## config.mk

```make
export PLATFORM = ihp-sg13g2
export DESIGN_NAME = universal_shift_reg
export DESIGN_NICKNAME = d
export VERILOG_FILES = /design/src/rtl/universal_shift_reg.sv
export SDC_FILE = /design/constraint.sdc
export NUM_CORES = 1
export LEC_CHECK = 0
export BUFFER_PORTS_ARGS = -buffer_cell sg13g2_buf_2
export CAP_MARGIN = 20
export CORE_AREA = 22 22 85 88
export CTS_BUF_LIST = sg13g2_buf_8
export DETAILED_ROUTE_END_ITERATION = 12
export DIE_AREA = 0 0 107 110
export GPL_ROUTABILITY_DRIVEN = 1
export MAX_ROUTING_LAYER = Metal4
export PLACE_DENSITY = 0.68
export SLEW_MARGIN = 20
export SYNTH_ARGS = -nofsm -noshare
export SYNTH_HDL_FRONTEND = slang
export SYNTH_SLANG_ARGS = --single-unit
```

## constraint.sdc

```tcl
create_clock -name clk -period 1.05 [get_ports clk]
set_input_delay 0.21 -clock clk [delete_from_list [all_inputs] [get_ports clk]]
set_output_delay 0.21 -clock clk [all_outputs]
set_load 0.005 [all_outputs]
```

## src/rtl/universal_shift_reg.sv

```systemverilog
// Universal shift register: hold, shift right, shift left and parallel load,
// with a same-direction shift counter that saturates at WIDTH and a full flag.
module universal_shift_reg #(
  parameter int unsigned      WIDTH   = 8,
  parameter logic [WIDTH-1:0] RST_VAL = '0
) (
  input  logic                         clk,
  input  logic                         rst,
  input  logic                         en,
  input  logic [1:0]                   mode,
  input  logic                         d,
  input  logic [WIDTH-1:0]             pd,
  output logic [WIDTH-1:0]             q,
  output logic                         so_r,
  output logic                         so_l,
  output logic [$clog2(WIDTH+1)-1:0]   cnt,
  output logic                         full
);

  localparam int unsigned   CW      = $clog2(WIDTH + 1);
  localparam logic [CW-1:0] CNT_MAX = CW'(WIDTH);
  localparam logic [CW-1:0] CNT_ONE = CW'(1);

  typedef enum logic [1:0] {
    DIR_NONE  = 2'd0,
    DIR_RIGHT = 2'd1,
    DIR_LEFT  = 2'd2
  } dir_e;

  typedef enum logic [1:0] {
    MODE_HOLD = 2'd0,
    MODE_SHR  = 2'd1,
    MODE_SHL  = 2'd2,
    MODE_LOAD = 2'd3
  } mode_e;

  dir_e             dir;
  dir_e             dir_nxt;
  logic [WIDTH-1:0] q_nxt;
  logic [CW-1:0]    cnt_nxt;
  logic [CW-1:0]    cnt_inc;
  logic             full_nxt;

  // State register; en=0 freezes everything including the last direction.
  always_ff @(posedge clk or negedge rst) begin
    if (!rst) begin
      q    <= RST_VAL;
      cnt  <= '0;
      full <= 1'b0;
      dir  <= DIR_NONE;
    end else if (en) begin
      q    <= q_nxt;
      cnt  <= cnt_nxt;
      full <= full_nxt;
      dir  <= dir_nxt;
    end
  end

  // Next-state: a shift that continues the last direction counts up
  // (saturating), anything else restarts the run at one.
  always_comb begin
    q_nxt   = q;
    cnt_nxt = cnt;
    dir_nxt = dir;
    cnt_inc = (cnt == CNT_MAX) ? cnt : cnt + CNT_ONE;
    case (mode_e'(mode))
      MODE_HOLD: begin
        q_nxt = q;
      end
      MODE_SHR: begin
        q_nxt   = {d, q[WIDTH-1:1]};
        dir_nxt = DIR_RIGHT;
        cnt_nxt = (dir == DIR_RIGHT) ? cnt_inc : CNT_ONE;
      end
      MODE_SHL: begin
        q_nxt   = {q[WIDTH-2:0], d};
        dir_nxt = DIR_LEFT;
        cnt_nxt = (dir == DIR_LEFT) ? cnt_inc : CNT_ONE;
      end
      MODE_LOAD: begin
        q_nxt   = pd;
        dir_nxt = DIR_NONE;
        cnt_nxt = '0;
      end
    endcase
    full_nxt = (cnt_nxt == CNT_MAX);
  end

  assign so_r = q[0];
  assign so_l = q[WIDTH-1];

endmodule

```

==> impl_metrics.tcl, run 1 <==
set metrics [dict create \
    drc_errors 0 \
    ys_warn_count 1 \
    route.metal4.wl_um 68 \
    drive_gt1_frac 0.258 \
    detail-route-antenna-nets 0 \
    routed_wl_um 3770 \
    vdd_ir_drop_max_v 0.00337 \
    reg2reg_depth 5 \
    dp_slack_ns 0.0373 \
    ys_seq_elements 15 \
    worstMarginPinSlew_ns 0.198 \
    grt_overflow 0 \
    seq_power_share 0.540 \
    h-tree-depth 2 \
    drt_iter0_markers 53 \
    area_delta_synth_final_pct 26.2 \
    fin_area_mm2 0.00213 \
    grt_pass1_wl_um 5820 \
    startpoint "dir[0]" \
    layout_setup_ws_ns 0.0783 \
    min_period_over_period 0.925 \
    dp_cells 145 \
    cts_tree "built" \
    grt_pass1_vias 923 \
    layout_common_cells "buf_2 (30), o21ai_1 (18), a22oi_1 (17)" \
    drv_fanout 0 \
    synthCells 109 \
    cp-end-kind "flop" \
    leakagePower_nw 131 \
    final_core_util 0.527 \
    finalSetupViolations 0 \
    n_fill_cell 243 \
    core_region_area_mm2 0.00404 \
    routed-via-count 929 \
    ioPinCount 29 \
    drtPass1Iterations 4 \
    r2r_slack_ns 0.08 \
    hp-class "in -> async" \
    antenna_found_initial 0 \
    p_comb_frac 0.161 \
    endpoint "full" \
    wl_metal2_um 2240 \
    cp_max_fo 5 \
    period_needed_ns 0.972 \
    swShare 0.205 \
    hpwl_um 2980 \
    criticalPathCategory "reg -> reg" \
    finalMaxSlewViolations 0 \
    worst_setup_path_start_kind "flop" \
    synthDistinctLibCells 22 \
    tapCellCount 0 \
    netlist_area_mm2 0.00169 \
    die_h_um 110 \
    initial_core_util 0.418 \
    pwr_density_cell_mw_per_mm2 810 \
    maxCapViolations 0 \
    stdcell_count 151 \
    final.setup.tns_ns 0 \
    rows 17 \
    clock_skew_ns 0.00139 \
    worstPathArrival_ns 0.99 \
    max_freq_mhz 1030 \
    n_antenna_cell 0 \
    postCtsSetupRepairBufs 0 \
    required_ns 1.07 \
    clock-root-buffer "buf_8" \
    synth_nets 123 \
    final_common_cell "buf_2" \
    cts_buffer_depth 2 \
    rsz0062_at_grt "no" \
    place.gp.congestion 0.567 \
    timing.final.hold_violations 0 \
    post_drt_wl_per_cell_um 24.9 \
    cts.clk_slew.worst_paths_ns 0.02 \
    pwr-share-clk 0.299 \
    rr_startpoint "dir[0]" \
    cts_sinks 15 \
    status "finished clean" \
    grt_max_degree 9 \
    rr_endpoint "full" \
    viasPerCell 6.15 \
    place_area_mm2 0.00200 \
    avgSynthCellArea_um2 15.5 \
    maxSlewHeadroom 0.921 \
    port_buffers 28 \
    p_sw_mw 0.353 \
    die_x_um 107 \
    route.metal3.wl_um 1460 \
    seq_area_frac_synth 0.436 \
    final_nets 166 \
    grt_util_all_layers 0.0641 \
    die_area_mm2 0.0118 \
    clock_latency_ns 0.14 \
    p_int_mw 1.37 \
    cts_buffers 5 \
]
logic make-up (layout without fill, tap and decap cells):
group	count (synthesis)	in the layout	share of synthesized area
AND/OR/NAND/NOR	34	34	0.174
multiplexers	8	8	0.0861
buffers and inverters	10	52	0.0506
flip-flops	15	15	0.436
AO/OA/AOI/OAI	42	42	0.253
routing by layer:
metal,track usage,share of wire,vias to the layer above
Metal3,0.0653,0.39,22
Metal5,-,0,-
Metal2,0.127,0.59,411
Metal1,-,-,496
Metal4,0,0.018,0
sequential cells by signal, indices dropped and copies added, names as in the netlist:
register  count
dir           2
q             8
cnt           4
full          1
through the flow:
step / hold WS, ns / total power, mW
after floorplan: 0.284 / 1.08
after global placement: 0.325 / 1.21
after detailed placement: 0.326 / 1.21
after CTS: 0.330 / 1.73
after global routing: 0.339 / 1.79
final: 0.328 / 1.73
worst min path at each step:
stage / slack [ns] / startpoint / endpoint / cells after the start
after detailed placement: 0.33 / dir[1] / dir[1] / 2
final: 0.33 / rst / q[5] / 1
after floorplan: 0.28 / en / cnt[0] / 1
after global placement: 0.32 / dir[0] / dir[0] / 2
after global routing: 0.34 / rst / q[3] / 1
after CTS: 0.33 / rst / q[6] / 1
synthesized netlist by cell type:
cell type,instances,area share
a21o_1,3,0.023
a21oi_1,3,0.016
a221oi_1,1,0.0086
a22oi_1,17,0.11
and2_1,2,0.011
and3_1,1,0.0075
buf_1,3,0.013
buf_2,2,0.011
buf_8,1,0.014
dfrbpq_1,15,0.44
inv_1,4,0.013
mux2_1,8,0.086
nand2_1,7,0.030
nand2b_1,3,0.016
nand3_1,1,0.0054
nand3b_1,2,0.015
nor2_1,8,0.034
nor2_2,1,0.0065
nor2b_1,6,0.032
nor3_1,1,0.0054
o21ai_1,18,0.097
or2_1,2,0.011
timing repair:
| item | in CTS | in global routing |
|---|---|---|
| hold buffers | 0 | 0 |
| endpoints found under the hold margin | 0 | 0 |
| setup endpoints to repair | 0 | 1 |
| resized for setup | 0 | 2 |
critical path, stage by stage, from the launching register on:
cell and delay (ns):
dfrbpq_1 0.22, nor2b_2 0.14, a22oi_1 0.13, o21ai_1 0.12, a21o_1 0.13, and3_1 0.11
power groups by stage:
stage          Sequential (mW)  Combinational [mW]  Clock, mW
2_1_floorplan            0.926               0.151          0
3_3_place_gp             0.932               0.274          0
3_5_place_dp             0.935               0.277          0
4_1_cts                  0.931               0.278      0.520
5_1_grt                  0.941               0.306      0.546
6_report                 0.932               0.278      0.515
layout make-up:
| class | instances | area [um2] | share of cell area |
|---|---|---|---|
| timing repair buffer | 42 | 376 | 0.176 |
| clock inverter | 1 | 5.44 | 0.00256 |
| multi-input combinational | 84 | 875 | 0.411 |
| inverter | 4 | 21.8 | 0.0102 |
| clock buffer | 5 | 118 | 0.0554 |
| sequential | 15 | 735 | 0.345 |
Power figures use the tool's default switching activity.
==> run 2, diff against run 1 <==
--- a/config.mk
+++ b/config.mk
@@ -7,13 +7,15 @@
 export LEC_CHECK = 0
 export BUFFER_PORTS_ARGS = -buffer_cell sg13g2_buf_2
 export CAP_MARGIN = 20
-export CORE_AREA = 22 22 85 88
+export CELL_PAD_IN_SITES_DETAIL_PLACEMENT = 1
+export CELL_PAD_IN_SITES_GLOBAL_PLACEMENT = 1
+export CORE_AREA = 22 22 87 90
 export CTS_BUF_LIST = sg13g2_buf_8
 export DETAILED_ROUTE_END_ITERATION = 12
-export DIE_AREA = 0 0 107 110
+export DIE_AREA = 0 0 109 112
 export GPL_ROUTABILITY_DRIVEN = 1
 export MAX_ROUTING_LAYER = Metal4
-export PLACE_DENSITY = 0.68
+export PLACE_DENSITY = 0.8
 export SLEW_MARGIN = 20
 export SYNTH_ARGS = -nofsm -noshare
 export SYNTH_HDL_FRONTEND = slang
==> impl_metrics.tcl, run 2 (synthesized netlist as in run 1, its figures left out) <==
set metrics [dict create \
    cp_top_family "compound AO/OA/AOI/OAI gates" \
    leakagePower_nw 123 \
    rows 17 \
    port_buffers 28 \
    drv_fanout 0 \
    finalMaxSlewViolations 0 \
    final_core_util 0.510 \
    cp_cell_sequence "nor2b_1 -> a22oi_1 -> o21ai_1 -> a21o_1 -> and3_1" \
    maxSlewHeadroom 0.920 \
    grt_overflow 0 \
    cp_slowest_cell "dfrbpq_1" \
    criticalPathCategory "reg -> reg" \
    die_area_mm2 0.0122 \
    clock-root-buffer "buf_8" \
    timing.final.hold_violations 0 \
    layout_setup_ws_ns 0.0303 \
    cts_sinks 15 \
    layout_common_cells "buf_2 (30), o21ai_1 (18), a22oi_1 (17)" \
    detail-route-antenna-nets 0 \
    worstMarginPinSlew_ns 0.200 \
    cts_tree "built" \
    grt_util_all_layers 0.0701 \
    die_h_um 112 \
    worstPathArrival_ns 1.04 \
    post_drt_wl_per_cell_um 26.8 \
    initial_core_util 0.405 \
    drt_iter0_markers 29 \
    drc_errors 0 \
    largest_reg_flops 8 \
    min_period_over_period 0.971 \
    cp_max_fo 5 \
    place.gp.congestion 0.611 \
    clock_latency_ns 0.14 \
    max_freq_mhz 981 \
    antenna_found_initial 0 \
    maxCapViolations 0 \
    top_regs "q x8, cnt x4, dir x2" \
    viasPerCell 6.24 \
    final_common_cell "buf_2" \
    area_delta_synth_final_pct 25.9 \
    path_buf_inv 0 \
    dp_slack_ns 0.0198 \
    core_region_area_mm2 0.00416 \
    die_x_um 109 \
    n_fill_cell 304 \
    cts_buffer_depth 2 \
    crit_path_max_incr_delay_ns 0.22 \
    hpwl_um 3210 \
    regMostFlops "q" \
    cp-end-kind "flop" \
    hp-class "in -> async" \
    routed_wl_um 4100 \
    vdd_ir_drop_max_v 0.00678 \
    clock_skew_ns 0.00140 \
    required_ns 1.07 \
    finalSetupViolations 0 \
    grt_pass1_vias 1040 \
    status "finished clean" \
    grt_max_degree 9 \
    period_needed_ns 1.02 \
    hold_ws_ns 0.274 \
    drive_gt1_frac 0.242 \
    h-tree-depth 2 \
    n_antenna_cell 0 \
    cts_buffers 5 \
    cts_hold_buf 0 \
    cts.clk_slew.worst_paths_ns 0.02 \
    final_nets 168 \
    drtPass1Iterations 4 \
    worst_setup_path_start_kind "flop" \
    tapCellCount 0 \
    ioPinCount 29 \
    grt_pass1_wl_um 6660 \
    routed-via-count 954 \
    pwr_density_cell_mw_per_mm2 817 \
]
run 2: changes by cell type in the layout (fill, tap and decap cells not counted), sizes merged:
cell	before	now
buf	47	49
run 2: worst register-to-register path: cells and delay by family (launching register included):
family	cells	stage delay, ns
compound gates	3	0.45
flops	1	0.22
simple gates	2	0.25
run 2: repair_timing:
action / 4_1_cts / 5_1_grt
setup endpoints to repair: 0 / 1
setup buffers: 0 / 1
resized for setup: 0 / 1
run 2: metal layers:
| layer | global-route usage | wire length (um) | part of all wire |
|---|---|---|---|
| Metal5 | - | 0 | 0 |
| Metal4 | 0 | 59 | 0.014 |
| Metal3 | 0.0691 | 1610 | 0.39 |
| Metal2 | 0.142 | 2440 | 0.59 |
run 2: path summary, 6_finish.rpt:
kind | from | to | slack, ns | depth (start not counted)
worst min register to register | cnt[3] | cnt[3] | 0.35 | 2
worst min-delay path | rst | q[3] | 0.27 | 1
min in group clk | cnt[3] | cnt[3] | 0.35 | 2
max in group asynchronous | rst | q[5] | 0.51 | 2
worst max-delay path | dir[0] | full | 0.03 | 5
worst max register to register | dir[0] | full | 0.03 | 5
run 2: where the power goes:
group	total, mW	internal, mW	switching [mW]
logic	0.275	0.144	0.130
registers	0.936	0.872	0.0643
clock network	0.525	0.352	0.172
run 2: per-stage QoR:
stage                     std cells  instance area (um2)  TNS (ns)  power, mW
final                           153                 2120         0       1.74
after global routing            153                 2120   -0.0280       1.82
after CTS                       152                 2110         0       1.74
after detailed placement        146                 1990         0       1.22
after global placement          146                 1990         0       1.21
after floorplan                 109                 1690         0       1.08
run 2: layout make-up:
type                            instances  area [um2]  share of cell area
Multi-Input combinational cell         84         871               0.410
Clock buffer                            5         118              0.0555
Clock inverter                          1        5.44             0.00256
Inverter                                4        21.8              0.0102
Timing Repair Buffer                   44         374               0.176
Sequential cell                        15         735               0.346
==> run 3, diff against run 2 <==
--- a/config.mk
+++ b/config.mk
@@ -9,13 +9,13 @@
 export CAP_MARGIN = 20
 export CELL_PAD_IN_SITES_DETAIL_PLACEMENT = 1
 export CELL_PAD_IN_SITES_GLOBAL_PLACEMENT = 1
-export CORE_AREA = 22 22 87 90
+export CORE_AREA = 22 22 93 96
 export CTS_BUF_LIST = sg13g2_buf_8
 export DETAILED_ROUTE_END_ITERATION = 12
-export DIE_AREA = 0 0 109 112
+export DIE_AREA = 0 0 115 118
 export GPL_ROUTABILITY_DRIVEN = 1
 export MAX_ROUTING_LAYER = Metal4
-export PLACE_DENSITY = 0.8
+export PLACE_DENSITY = 0.69
 export SLEW_MARGIN = 20
 export SYNTH_ARGS = -nofsm -noshare
 export SYNTH_HDL_FRONTEND = slang
==> impl_metrics.tcl, run 3 (synthesized netlist as in run 1, its figures left out) <==
set metrics [dict create \
    multi_input_area_um2 875 \
    timing.final.hold_violations 0 \
    worstPathArrival_ns 0.99 \
    grt_util_all_layers 0.0633 \
    p_int_mw 1.37 \
    pwr-share-clk 0.300 \
    routed-via-count 959 \
    cts_buffer_depth 2 \
    dp_slack_ns 0.0320 \
    cts.clk_slew.worst_paths_ns 0.02 \
    max_freq_mhz 1040 \
    post_drt_wl_per_cell_um 27.7 \
    layout_common_cells "buf_2 (30), o21ai_1 (18), a22oi_1 (17)" \
    regMostFlops "q" \
    cts_sinks 15 \
    rr_endpoint "full" \
    die_x_um 115 \
    cts_tree "built" \
    detail-route-antenna-nets 0 \
    min_period_over_period 0.920 \
    wl_metal2_um 2160 \
    cp-end-kind "flop" \
    clock-root-buffer "buf_8" \
    period_needed_ns 0.966 \
    fin_area_mm2 0.00214 \
    area_delta_synth_final_pct 26.7 \
    port_buffers 28 \
    maxCapViolations 0 \
    n_fill_cell 378 \
    p_comb_frac 0.164 \
    cp_max_fo 5 \
    drtPass1Iterations 4 \
    die_h_um 118 \
    vdd_ir_drop_max_v 0.00368 \
    drv_fanout 0 \
    holdPathStages 2 \
    grt_pass1_vias 1025 \
    drt_iter0_markers 54 \
    largest_reg_flops 8 \
    ioPinCount 29 \
    antenna_found_initial 0 \
    worst_setup_path_start_kind "flop" \
    seq_power_share 0.536 \
    cts_buffers 5 \
    worstMarginPinSlew_ns 0.209 \
    grt_overflow 0 \
    grt_pass1_wl_um 6590 \
    p_sw_mw 0.362 \
    hp-class "reg -> reg" \
    pwr_density_cell_mw_per_mm2 812 \
    leakagePower_nw 180 \
    endpoint "full" \
    hold_ws_ns 0.323 \
    regArea_um2 735 \
    clock_skew_ns 0.00143 \
    swShare 0.209 \
    core_region_area_mm2 0.00507 \
    rr_startpoint "dir[1]" \
    top_regs "q x8, cnt x4, dir x2" \
    initial_core_util 0.333 \
    drive_gt1_frac 0.257 \
    final_nets 167 \
    tapCellCount 0 \
    finalMaxSlewViolations 0 \
    viasPerCell 6.31 \
    maxSlewHeadroom 0.917 \
    r2r_slack_ns 0.08 \
    layout_setup_ws_ns 0.0843 \
    drc_errors 0 \
    reg2reg_depth 5 \
    status "finished clean" \
    die_area_mm2 0.0136 \
    clock_latency_ns 0.14 \
    grt_max_degree 9 \
    h-tree-depth 2 \
    startpoint "dir[1]" \
    route.metal3.wl_um 1990 \
    finalSetupViolations 0 \
    route.metal4.wl_um 53 \
    final_common_cell "buf_2" \
    required_ns 1.07 \
    criticalPathCategory "reg -> reg" \
    place.gp.congestion 0.595 \
    routed_wl_um 4210 \
    place_area_mm2 0.00200 \
    hpwl_um 3310 \
    rows 19 \
    n_antenna_cell 0 \
]
==> run 3: changes by cell type in the layout (fill, tap and decap cells not counted) <==
cell,before,now
buf_1,14,12
buf_8,5,6
nor2b_1,5,4
nor2b_2,1,2
==> run 3: final cells by class <==
type | instances | area share
multi-input cells | 84 | 0.409
inverters | 4 | 0.0102
clock buffers | 5 | 0.0552
flip-flops and latches | 15 | 0.344
repair buffers | 43 | 0.179
clock inverters | 1 | 0.00255
==> run 3: repair_timing <==
| action | 4_1_cts | 5_1_grt |
|---|---|---|
| resized for setup | 0 | 2 |
| hold buffers | 0 | 0 |
| setup buffers | 0 | 1 |
| setup endpoints to repair | 0 | 1 |
==> run 3: layer usage <==
layer | share of wire | vias to the layer above | track usage
Metal5 | 0 | - | -
Metal4 | 0.013 | 0 | 0.000350
Metal3 | 0.47 | 12 | 0.0724
Metal2 | 0.51 | 450 | 0.115
Metal1 | - | 497 | -
==> run 3: worst min path at each step <==
| stage | start | endpoint | slack (ns) |
|---|---|---|---|
| after floorplan | en | cnt[0] | 0.28 |
| final | cnt[1] | cnt[1] | 0.32 |
| after detailed placement | cnt[1] | cnt[1] | 0.33 |
| after global routing | rst | full | 0.35 |
| after CTS | cnt[1] | cnt[1] | 0.33 |
| after global placement | cnt[1] | cnt[1] | 0.32 |
==> run 3: worst max-delay path, cell delays in order, from the launching register on <==
cell	delay [ns]
dfrbpq_1	0.22
nor2b_2	0.15
a22oi_1	0.14
o21ai_1	0.12
a21o_1	0.12
and3_1	0.10
==> run 3: power groups by stage <==
stage                     Sequential (mW)  Clock, mW  Combinational (mW)
after floorplan                     0.926          0               0.151
after global placement              0.931          0               0.280
after detailed placement            0.935          0               0.285
after CTS                           0.931      0.532               0.287
after global routing                0.940      0.559               0.320
final                               0.930      0.520               0.285
==> run 3: through the flow <==
| step | setup TNS (ns) | power, mW | util | instances |
|---|---|---|---|---|
| after CTS | 0 | 1.75 | 0.419 | 151 |
| after global placement | 0 | 1.21 | 0.395 | 145 |
| after global routing | -0.00337 | 1.82 | 0.422 | 152 |
| final | 0 | 1.74 | 0.422 | 152 |
| after detailed placement | 0 | 1.22 | 0.395 | 145 |
| after floorplan | 0 | 1.08 | - | 109 |
